<file path="src/rtl/spi_pkg.sv">
// Shared definitions for the SPI memory-slave controller: default phase width and FSM states.
package spi_pkg;

  localparam int DEFAULT_WIDTH = 8;

  typedef enum logic [2:0] {
    IDLE,
    GET_ADDR,
    ADDR_LATCH,
    READ_LOAD,
    READ_SEND,
    WRITE_RECV,
    WRITE_COMMIT,
    DONE
  } spiState_t;

endpackage

</file>
<file path="src/rtl/spi_bit_counter.sv">
// Serial bit counter for one address/data phase; saturates at WIDTH instead of wrapping.
module spi_bit_counter
  import spi_pkg::*;
#(
  parameter int WIDTH = DEFAULT_WIDTH
) (
  input  logic clk,
  input  logic reset,
  input  logic clear,
  input  logic enable,
  output logic atWidth
);

  localparam int CW = $clog2(WIDTH + 1);

  logic [CW-1:0] count;

  always_ff @(posedge clk) begin
    if (reset) begin
      count <= '0;
    end else if (clear) begin
      count <= '0;
    end else if (enable && !atWidth) begin
      count <= count + 1'b1;
    end
  end

  assign atWidth = (count == CW'(WIDTH));

endmodule

</file>
<file path="src/rtl/spi_mem_fsm.sv">
// Sequencer for an SPI memory slave: address phase, then read-send or write-receive, with cs_n abort.
//   state        | meaning
//   IDLE         | waiting for cs_n low
//   GET_ADDR     | counting address bits on sclk rising edges
//   ADDR_LATCH   | one clk: latch address, branch on rw_bit
//   READ_LOAD    | one clk: parallel-load shift register from memory
//   READ_SEND    | driving MISO, counting sclk falling edges
//   WRITE_RECV   | counting data bits on sclk rising edges
//   WRITE_COMMIT | one clk: write shifted data into memory
//   DONE         | transaction finished, waiting for cs_n high
module spi_mem_fsm
  import spi_pkg::*;
#(
  parameter int WIDTH = DEFAULT_WIDTH
) (
  input  logic clk,
  input  logic reset,
  input  logic sclk_posedge,
  input  logic sclk_negedge,
  input  logic cs_n,
  input  logic rw_bit,
  output logic addr_we,
  output logic sr_we,
  output logic dm_we,
  output logic miso_en,
  output logic busy
);

  spiState_t state, nextState;
  logic cntClear, cntEnable, cntDone;

  spi_bit_counter #(.WIDTH(WIDTH)) bitCounter (
    .clk     (clk),
    .reset   (reset),
    .clear   (cntClear),
    .enable  (cntEnable),
    .atWidth (cntDone)
  );

  always_ff @(posedge clk) begin
    if (reset) begin
      state <= IDLE;
    end else begin
      state <= nextState;
    end
  end

  always_comb begin
    nextState = state;
    cntClear  = 1'b0;
    cntEnable = 1'b0;
    case (state)
      IDLE: begin
        cntClear = 1'b1;
        if (!cs_n) nextState = GET_ADDR;
      end
      GET_ADDR: begin
        cntEnable = sclk_posedge;
        if (cntDone) nextState = ADDR_LATCH;
      end
      ADDR_LATCH: begin
        cntClear  = 1'b1;
        nextState = rw_bit ? READ_LOAD : WRITE_RECV;
      end
      READ_LOAD: begin
        cntClear  = 1'b1;
        nextState = READ_SEND;
      end
      READ_SEND: begin
        cntEnable = sclk_negedge;
        if (cntDone) nextState = DONE;
      end
      WRITE_RECV: begin
        cntEnable = sclk_posedge;
        if (cntDone) nextState = WRITE_COMMIT;
      end
      WRITE_COMMIT: nextState = DONE;
      DONE: begin
        if (cs_n) nextState = IDLE;
      end
      default: nextState = IDLE;
    endcase
    // Deselect wins over everything in flight.
    if (cs_n && state != IDLE) begin
      nextState = IDLE;
      cntClear  = 1'b1;
    end
  end

  assign addr_we = (state == ADDR_LATCH)   & ~cs_n;
  assign sr_we   = (state == READ_LOAD)    & ~cs_n;
  assign dm_we   = (state == WRITE_COMMIT) & ~cs_n;
  assign miso_en = (state == READ_SEND)    & ~cs_n;
  assign busy    = (state != IDLE);

endmodule

</file>
<file path="config.mk">
export PLATFORM = ihp-sg13g2
export DESIGN_NAME = spi_mem_fsm
export DESIGN_NICKNAME = d
export VERILOG_FILES = /design/src/rtl/spi_pkg.sv /design/src/rtl/spi_bit_counter.sv /design/src/rtl/spi_mem_fsm.sv
export SDC_FILE = /design/constraint.sdc
export NUM_CORES = 1
export LEC_CHECK = 0
export BUFFER_PORTS_ARGS = -buffer_cell sg13g2_buf_2
export CELL_PAD_IN_SITES_DETAIL_PLACEMENT = 1
export CELL_PAD_IN_SITES_GLOBAL_PLACEMENT = 1
export CORE_AREA = 22 22 85 88
export CTS_CLUSTER_DIAMETER = 200
export DETAILED_ROUTE_END_ITERATION = 7
export DIE_AREA = 0 0 107 110
export PLACE_DENSITY_LB_ADDON = 0.15
export SYNTH_ARGS = -nofsm -noshare
export SYNTH_HDL_FRONTEND = slang
export SYNTH_SLANG_ARGS = --single-unit
</file>
<file path="constraint.sdc">
create_clock -name clk -period 1.5 [get_ports clk]
set_clock_uncertainty 0.15 [all_clocks]
set_input_delay 0.15 -clock clk [delete_from_list [all_inputs] [get_ports clk]]
set_output_delay 0.15 -clock clk [all_outputs]
set_load 0.01 [all_outputs]
</file>
==> results of run 1 <==
[timing repair]
item / in CTS / in global routing
endpoints found under the hold margin: 1 / 0
setup endpoints to repair: 0 / 0
hold buffers: 1 / 0
[kinds of logic (layout without fill, tap and decap cells)]
logic type,after synthesis,in the layout,share of synthesized area
compound gates,12,12,0.129
other cells,1,7,0.00768
mux,5,5,0.0960
flops,7,7,0.363
buf+inv,9,26,0.0825
simple gates,35,35,0.322
[cells in the mapped netlist]
cell type,instances
nand2_1,5
nor3_2,1
a221oi_1,1
mux2_1,5
o21ai_1,4
nor2_1,12
tiehi,1
nand3b_1,1
nand4_1,1
nor3_1,3
buf_8,1
nand2b_1,5
inv_2,1
inv_1,6
nor2b_1,2
nand3_1,2
nor4_1,3
buf_4,1
a21oi_1,5
a22oi_1,1
dfrbpq_1,7
a21oi_2,1
[area by class of cell]
class	instances	share of cell area
Multi-Input combinational cell	52	0.462
Sequential cell	7	0.306
Timing Repair Buffer	15	0.122
Tie cell	7	0.0454
Inverter	7	0.0357
Clock buffer	3	0.0243
Clock inverter	1	0.00486
[worst min-delay path by stage]
| stage | startpoint | endpoint | slack (ps) | cells after the start |
|---|---|---|---|---|
| 2_1_floorplan | reset | state[1]$_SDFFE_PP0P_ | 60 | 1 |
| 3_3_place_gp | reset | state[1]$_SDFFE_PP0P_ | 160 | 2 |
| 3_5_place_dp | reset | state[1]$_SDFFE_PP0P_ | 160 | 2 |
| 4_1_cts | cs_n | state[0]$_SDFFE_PP0P_ | 120 | 4 |
| 5_1_grt | cs_n | state[0]$_SDFFE_PP0P_ | 140 | 4 |
| 6_report | cs_n | state[0]$_SDFFE_PP0P_ | 120 | 4 |
[layer usage]
metal,GRT usage,wire length (um),share of wire,vias up
Metal4,0,53,0.027,0
Metal2,0.0617,1050,0.53,220
Metal3,0.0379,873,0.44,6
Metal1,-,-,-,277
Metal5,0,0,0,-
[flip-flops by register name, indices dropped and copies added, names as in the netlist]
name,count
bitCounter.count,4
state,3
[worst reg2reg max path, stage delays in order (launching register included)]
cell	delay [ps]
dfrbpq_1	200
buf_1	180
inv_2	80
a221oi_1	270
nor3_2	90
mux2_1	140
[power by group through the flow]
stage | logic, mW | clock network (mW) | registers (mW)
2_1_floorplan | 0.0301 | 0 | 0.263
3_3_place_gp | 0.0442 | 0 | 0.264
3_5_place_dp | 0.0441 | 0 | 0.264
4_1_cts | 0.0456 | 0.0962 | 0.260
5_1_grt | 0.0497 | 0.104 | 0.260
6_report | 0.0451 | 0.0896 | 0.260
[metrics by stage]
step | instances | cell area (sq um)
2_1_floorplan | 75 | 989
3_3_place_gp | 87 | 1070
3_5_place_dp | 87 | 1070
4_1_cts | 92 | 1120
5_1_grt | 92 | 1120
6_report | 92 | 1120
==> results.toml, run 1 <==
[pwr]
intPower_mw = 0.319
pwr-share-seq = 0.659
p_leak_nw = 174
swShare = 0.193
power_frac_comb = 0.114
power_density_nw_per_um2 = 353
netSwitchingPower_mw = 0.0760
finalPower_mw = 0.395
clkPwrFrac = 0.227
peakVddDrop_mv = 2.04

[cts]
clk_pin_slew_worst_paths_ps = 50
htreeDepth = 1
cts_buffers = 3
clock-sinks = 7
post-cts-setup-buffers = 0
worstSkewPairLatency_ps = 150
clockRootBuffer = "buf_2"
clockBufferDepth = 2
cts_resized = 0
tritoncts = "done"

[drt]
vias = 503
via_per_inst = 5.47
drtIter0Drc = 10
routed_wl_um = 1980
antenna_left = 0
drcViolationCount = 0
dr.pass1.iters = 4
wl_per_cell_um = 21.5

[placement]
gp_congestion = 0.500
hpwl_um = 1610
io_buffers = 10
place_ws_ps = 288

[worst_setup_path]
r2r_start = "state[2]$_SDFFE_PP0P_"
crit_type = "in2reg"
end_kind = "flip-flop"
cp_max_fo = 7
crit_buf_inv = 2
crit_path_end = "bitCounter.count[3]$_SDFFE_PP0P_"
worstSetupStartpoint = "reset"
r2r_slack_ps = 280
cp-start-kind = "input pin"
critPathArrivalTime_ps = 1140
crit_slowest_cell = "dlygate4sd3_1"
r2r_end = "state[2]$_SDFFE_PP0P_"
critPathMaxStageDelay_ps = 360
crit_cells = 6
path_cells = "dlygate4sd3_1 -> buf_2 -> nor2_1 -> o21ai_1 -> nor2_1 -> mux2_1"
cp_common_cell = "nor2_1"
r2r_cells = 5
critPathTopFamily = "buffers and inverters"
required_ps = 1390

[sta]
drv_slew = 0
fin_setup_tns_ps = 0
min_period_ps = 1250
relSlewSlack = 0.863
hold_ws_ps = 120
min_period_over_period = 0.834
max_freq_ghz = 0.799
drv_fanout = 0
final.setup.worst_slack_ps = 249
setup_viol = 0
tightest_slew_ps = 343
hold_viol = 0
rsz0062_at_grt = "false"

[grt]
grt_max_degree = 9
overflow = 0
grt_pass1_vias = 498
antenna_found_initial = 0
grt_pass1_wl_um = 2990
grt_use_total = 0.0243

[synth]
synth_seq_area_share = 0.363
synth_top_area_cell = "dfrbpq_1"
yosysWarnings = 1
avgSynthCellArea_sq_um = 13.7
synth_top_area_share = 0.363
synth_area_leaders = "dfrbpq_1, mux2_1, nor2_1"
ys_seq_elements = 7
yosys.cell_types.count = 22
syn_inst = 69
synth_area_sq_um = 945

[cells_and_area]
multi_input_area_sq_um = 517
drive_above_1_share = 0.174
antenna_cells = 0
final_cell_mix = "buf_2, nor2_1, inv_1, dfrbpq_1, tiehi"
seq_area_sq_um = 343
final_common_cell = "buf_2"
fillerInstances = 328
utilization = 0.277
area_delta_synth_final_pct = 18.4
fin_nets = 99

[run_status]
status = "complete, no violations"

[floorplanning]
chipHeight_um = 110
boundaryPins = 11
nWellTaps = 0
start_util = 0.234
rows = 17
die_w_um = 107
core_area_sq_um = 4040
die-area_sq_um = 11800

[worst_hold_path]
hold_path.class = "in2reg"

[run]
maxCapViolCount = 0
Power figures use the tool's default switching activity.
==> run 2: changes to the inputs <==
==> constraint.sdc (replaced) <==
create_clock -name clk -period 1.2 [get_ports clk]
set_clock_uncertainty 0.15 [all_clocks]
set_input_delay 0.12 -clock clk [delete_from_list [all_inputs] [get_ports clk]]
set_output_delay 0.12 -clock clk [all_outputs]
set_load 0.01 [all_outputs]
==> run 2 against run 1 <==
Compared with the run above:
- worst hold slack got worse by 77 ps
- cell count is 3.3% higher
- core utilization is 0.99 points higher
- critical endpoint is now sr_we
==> results.toml, run 2 (synthesis results as in run 1) <==
[run_status]
status = "complete, no violations"

[worst_setup_path]
critPathArrivalTime_ps = 840
required_ps = 930
r2r_cells = 4
r2r_start = "state[0]$_SDFFE_PP0P_"
cp-start-kind = "flip-flop"
crit_type = "reg2out"
cp_max_fo = 8
end_kind = "output port"
r2r_slack_ps = 120
r2r_end = "bitCounter.count[3]$_SDFFE_PP0P_"

[sta]
drv_fanout = 0
hold_ws_ps = 42.8
max_freq_ghz = 0.898
hold_viol = 0
fin_setup_tns_ps = 0
min_period_ps = 1110
setup_viol = 0
relSlewSlack = 0.907
rsz0062_at_grt = "false"
min_period_over_period = 0.928
tightest_slew_ps = 234
drv_slew = 0

[cells_and_area]
fin_area_sq_um = 1160
regMostFlops = "bitCounter.count"
layoutNonFillerInstCount = 95
final_common_cell = "buf_2"
final_cell_mix = "buf_2, nor2_1, inv_1, tiehi"
fin_nets = 102
top_regs = "bitCounter.count: 4 flops, state: 3 flops"
largest_reg_flops = 4
antenna_cells = 0
drive_above_1_share = 0.211
area_delta_synth_final_pct = 22.6

[pwr]
peakVddDrop_mv = 0.969
power_density_nw_per_um2 = 426
finalPower_mw = 0.494
p_leak_nw = 175

[drt]
dr.pass1.iters = 3
vias = 533
wl_per_cell_um = 21.4
antenna_left = 0
drtIter0Drc = 34
routed_wl_um = 2030
drcViolationCount = 0
via_per_inst = 5.61

[run]
maxCapViolCount = 0

[cts]
tritoncts = "done"
post-cts-setup-buffers = 0
clockRootBuffer = "buf_2"
clock-sinks = 7
clockBufferDepth = 2
clk_pin_slew_worst_paths_ps = 50
htreeDepth = 1
worstSkewPairLatency_ps = 150
cts_buffers = 3

[floorplanning]
die_w_um = 107
core_area_sq_um = 4040
nWellTaps = 0
boundaryPins = 11
start_util = 0.234
die-area_sq_um = 11800
chipHeight_um = 110
rows = 17

[worst_hold_path]
hold_depth = 4
hold_path.class = "in2reg"
worstHoldEndpoint = "state[0]$_SDFFE_PP0P_"
hp-start = "reset"

[grt]
grt_pass1_vias = 547
antenna_found_initial = 0
overflow = 0
grtUsagemetal2 = 0.0645
grt_pass1_wl_um = 3300
grt_max_degree = 9
use_metal4 = 0
grt_use_total = 0.0261
grt_util_metal3 = 0.0424
grt.busiest_layer = "Metal2"

[placement]
placed_cell_area_sq_um = 1090
gp_congestion = 0.503
hpwl_um = 1630
io_buffers = 10
dp.cells = 90
-- run 2: worst max-delay path by stage --
stage	startpoint	to	slack, ps
after floorplan	bitCounter.count[3]$_SDFFE_PP0P_	state[2]$_SDFFE_PP0P_	220
after global placement	state[1]$_SDFFE_PP0P_	state[1]$_SDFFE_PP0P_	100
after detailed placement	state[1]$_SDFFE_PP0P_	state[1]$_SDFFE_PP0P_	100
after CTS	state[1]$_SDFFE_PP0P_	addr_we	10
after global routing	state[1]$_SDFFE_PP0P_	addr_we	2
final	state[0]$_SDFFE_PP0P_	sr_we	90
-- run 2: stage by stage --
stage	setup WS (ps)	utilization
after global routing	1.62	0.287
after global placement	103	0.271
final	86.8	0.287
after floorplan	224	-
after CTS	13.4	0.283
after detailed placement	100	0.271
-- run 2: metal layers --
| metal | routed length [um] | part of all wire |
|---|---|---|
| Metal2 | 1070 | 0.53 |
| Metal3 | 928 | 0.46 |
| Metal4 | 31 | 0.015 |
| Metal5 | 0 | 0 |
-- run 2: worst max-delay path: stages (launching register included) --
cell and delay, ps:
dfrbpq_1 240, buf_4 150, nand2_2 80, nor3_1 110
buf_2 120
-- run 2: where the power goes --
| part | internal, mW | switching, mW |
|---|---|---|
| registers | 0.321 | 0.00631 |
| clock network | 0.0519 | 0.0557 |
| logic | 0.0284 | 0.0299 |
-- run 2: final cells by class --
| class | count | area (sq um) |
|---|---|---|
| clock buffer | 3 | 27.2 |
| clock inverter | 1 | 5.44 |
| fill | 315 | 2880 |
| inverter | 7 | 39.9 |
| multi-input combinational | 52 | 526 |
| sequential | 7 | 345 |
| tie | 7 | 50.8 |
| timing repair buffer | 18 | 165 |
-- run 2: timing repair --
action	CTS	global route
endpoints found under the hold margin	1	0
hold buffers	1	0
endpoints found under the setup margin	0	4
resized for setup	0	4
==> run 3: changes to the inputs <==
==> constraint.sdc (replaced) <==
create_clock -name clk -period 1.05 [get_ports clk]
set_clock_uncertainty 0.15 [all_clocks]
set_input_delay 0.105 -clock clk [delete_from_list [all_inputs] [get_ports clk]]
set_output_delay 0.105 -clock clk [all_outputs]
set_load 0.01 [all_outputs]
==> run 3 against run 2 <==
Compared with the run above:
- setup slack got worse by 80 ps
- wire length rose by 16%
- power rose by 22%
- critical path type is now reg2reg
- critical endpoint is now state[2]$_SDFFE_PP0P_
- largest cell class unchanged
==> results.toml, run 3 (synthesis results as in run 1) <==
[worst_setup_path]
r2r_cells = 6
r2r_start = "state[0]$_SDFFE_PP0P_"
cp_max_fo = 5
path_cells = "buf_8 -> inv_1 -> a221oi_1 -> buf_2 -> nor3_2 -> mux2_1"
critPathTopFamily = "buffers and inverters"
critPathArrivalTime_ps = 930
crit_type = "reg2reg"
critPathMaxStageDelay_ps = 230
r2r_slack_ps = 7
crit_buf_inv = 3
required_ps = 940
cp-start-kind = "flip-flop"
r2r_end = "state[2]$_SDFFE_PP0P_"
end_kind = "flip-flop"
crit_slowest_cell = "dfrbpq_2"

[floorplanning]
chipHeight_um = 110
boundaryPins = 11
nWellTaps = 0
die_w_um = 107
start_util = 0.234
die-area_sq_um = 11800
core_area_sq_um = 4040
rows = 17

[cells_and_area]
fin_nets = 123
antenna_cells = 0
largest_reg_flops = 4
utilization = 0.357
final_common_cell = "buf_1"
regMostFlops = "bitCounter.count"
top_regs = "bitCounter.count: 4 flops, state: 3 flops"
final_cell_mix = "buf_1, buf_2, nor2_1, tiehi, inv_1"
fin_area_sq_um = 1440
drive_above_1_share = 0.362
area_delta_synth_final_pct = 52.4

[sta]
hold_ws_ps = 53.9
rsz0062_at_grt = "true"
max_freq_ghz = 0.959
drv_slew = 0
min_period_over_period = 0.993
fin_setup_tns_ps = 0
min_period_ps = 1040
tightest_slew_ps = 162
final.setup.worst_slack_ps = 6.88
hold_viol = 0
drv_fanout = 0
relSlewSlack = 0.935
setup_viol = 0

[drt]
antenna_left = 0
drtIter0Drc = 37
wl_per_cell_um = 20.3
dr.pass1.iters = 2
drcViolationCount = 0
vias = 575
via_per_inst = 4.96
routed_wl_um = 2350

[grt]
grt_pass1_vias = 597
grt_pass1_wl_um = 3620
antenna_found_initial = 0
grt_use_total = 0.0283
overflow = 0
grt_max_degree = 9

[cts]
htreeDepth = 1
cts_buffers = 3
clockBufferDepth = 2
clockRootBuffer = "buf_2"
clock-sinks = 7
clk_pin_slew_worst_paths_ps = 50
tritoncts = "done"
worstSkewPairLatency_ps = 150

[placement]
place_ws_ps = 3.34
gp_congestion = 0.502
hpwl_um = 1820
io_buffers = 10
placed_cell_area_sq_um = 1180

[run_status]
status = "complete, no violations"

[worst_hold_path]
hold_depth = 3
worstHoldEndpoint = "state[2]$_SDFFE_PP0P_"
hold_path.class = "in2reg"
hp-start = "reset"

[pwr]
peakVddDrop_mv = 2.80
p_leak_nw = 157
power_density_nw_per_um2 = 416

[run]
maxCapViolCount = 0
run 3: final cells by class:
class	instances	area (sq um)
Multi-Input combinational cell	52	593
Sequential cell	7	348
Clock inverter	1	5.44
Inverter	7	41.7
Tie cell	7	50.8
Clock buffer	3	27.2
Fill cell	318	2600
Timing Repair Buffer	39	374
run 3: timing repair:
action | 4_1_cts | 5_1_grt
hold endpoints to repair | 1 | 0
setup buffers | 4 | 7
hold buffers | 1 | 0
gates resized for setup | 9 | 17
pin swaps | 1 | 5
endpoints found under the setup margin | 6 | 10
run 3: power breakdown:
group	switching, mW	total (mW)	internal [mW]
Sequential	0.00701	0.375	0.368
Clock	0.0656	0.125	0.0594
Combinational	0.0462	0.0998	0.0536
run 3: worst max path at each step:
stage                                     startpoint  depth (start not counted)                                to
floorplan           bitCounter.count[3]$_SDFFE_PP0P_                          4             state[2]$_SDFFE_PP0P_
global placement               state[2]$_SDFFE_PP0P_                          4             state[2]$_SDFFE_PP0P_
detailed placement             state[0]$_SDFFE_PP0P_                          4  bitCounter.count[3]$_SDFFE_PP0P_
CTS                            state[0]$_SDFFE_PP0P_                          6             state[2]$_SDFFE_PP0P_
global route                   state[0]$_SDFFE_PP0P_                          6             state[2]$_SDFFE_PP0P_
finish                         state[0]$_SDFFE_PP0P_                          6             state[2]$_SDFFE_PP0P_
run 3: worst min-delay path: stages:
cell and delay [ps]:
buf_2 70, nor2_1 40, mux2_1 100
run 3: through the flow:
step / power [mW] / std cells
4_1_cts: 0.586 / 110
6_report: 0.600 / 116
3_5_place_dp: 0.448 / 102
5_1_grt: 0.625 / 116
3_3_place_gp: 0.447 / 102
2_1_floorplan: 0.418 / 75
run 3: per-layer routing:
| layer | global-route usage | wire length (um) | part of all wire |
|---|---|---|---|
| Metal5 | 0 | 0 | 0 |
| Metal3 | 0.0424 | 935 | 0.40 |
| Metal2 | 0.0743 | 1410 | 0.60 |
| Metal4 | 0 | 8 | 0.0034 |
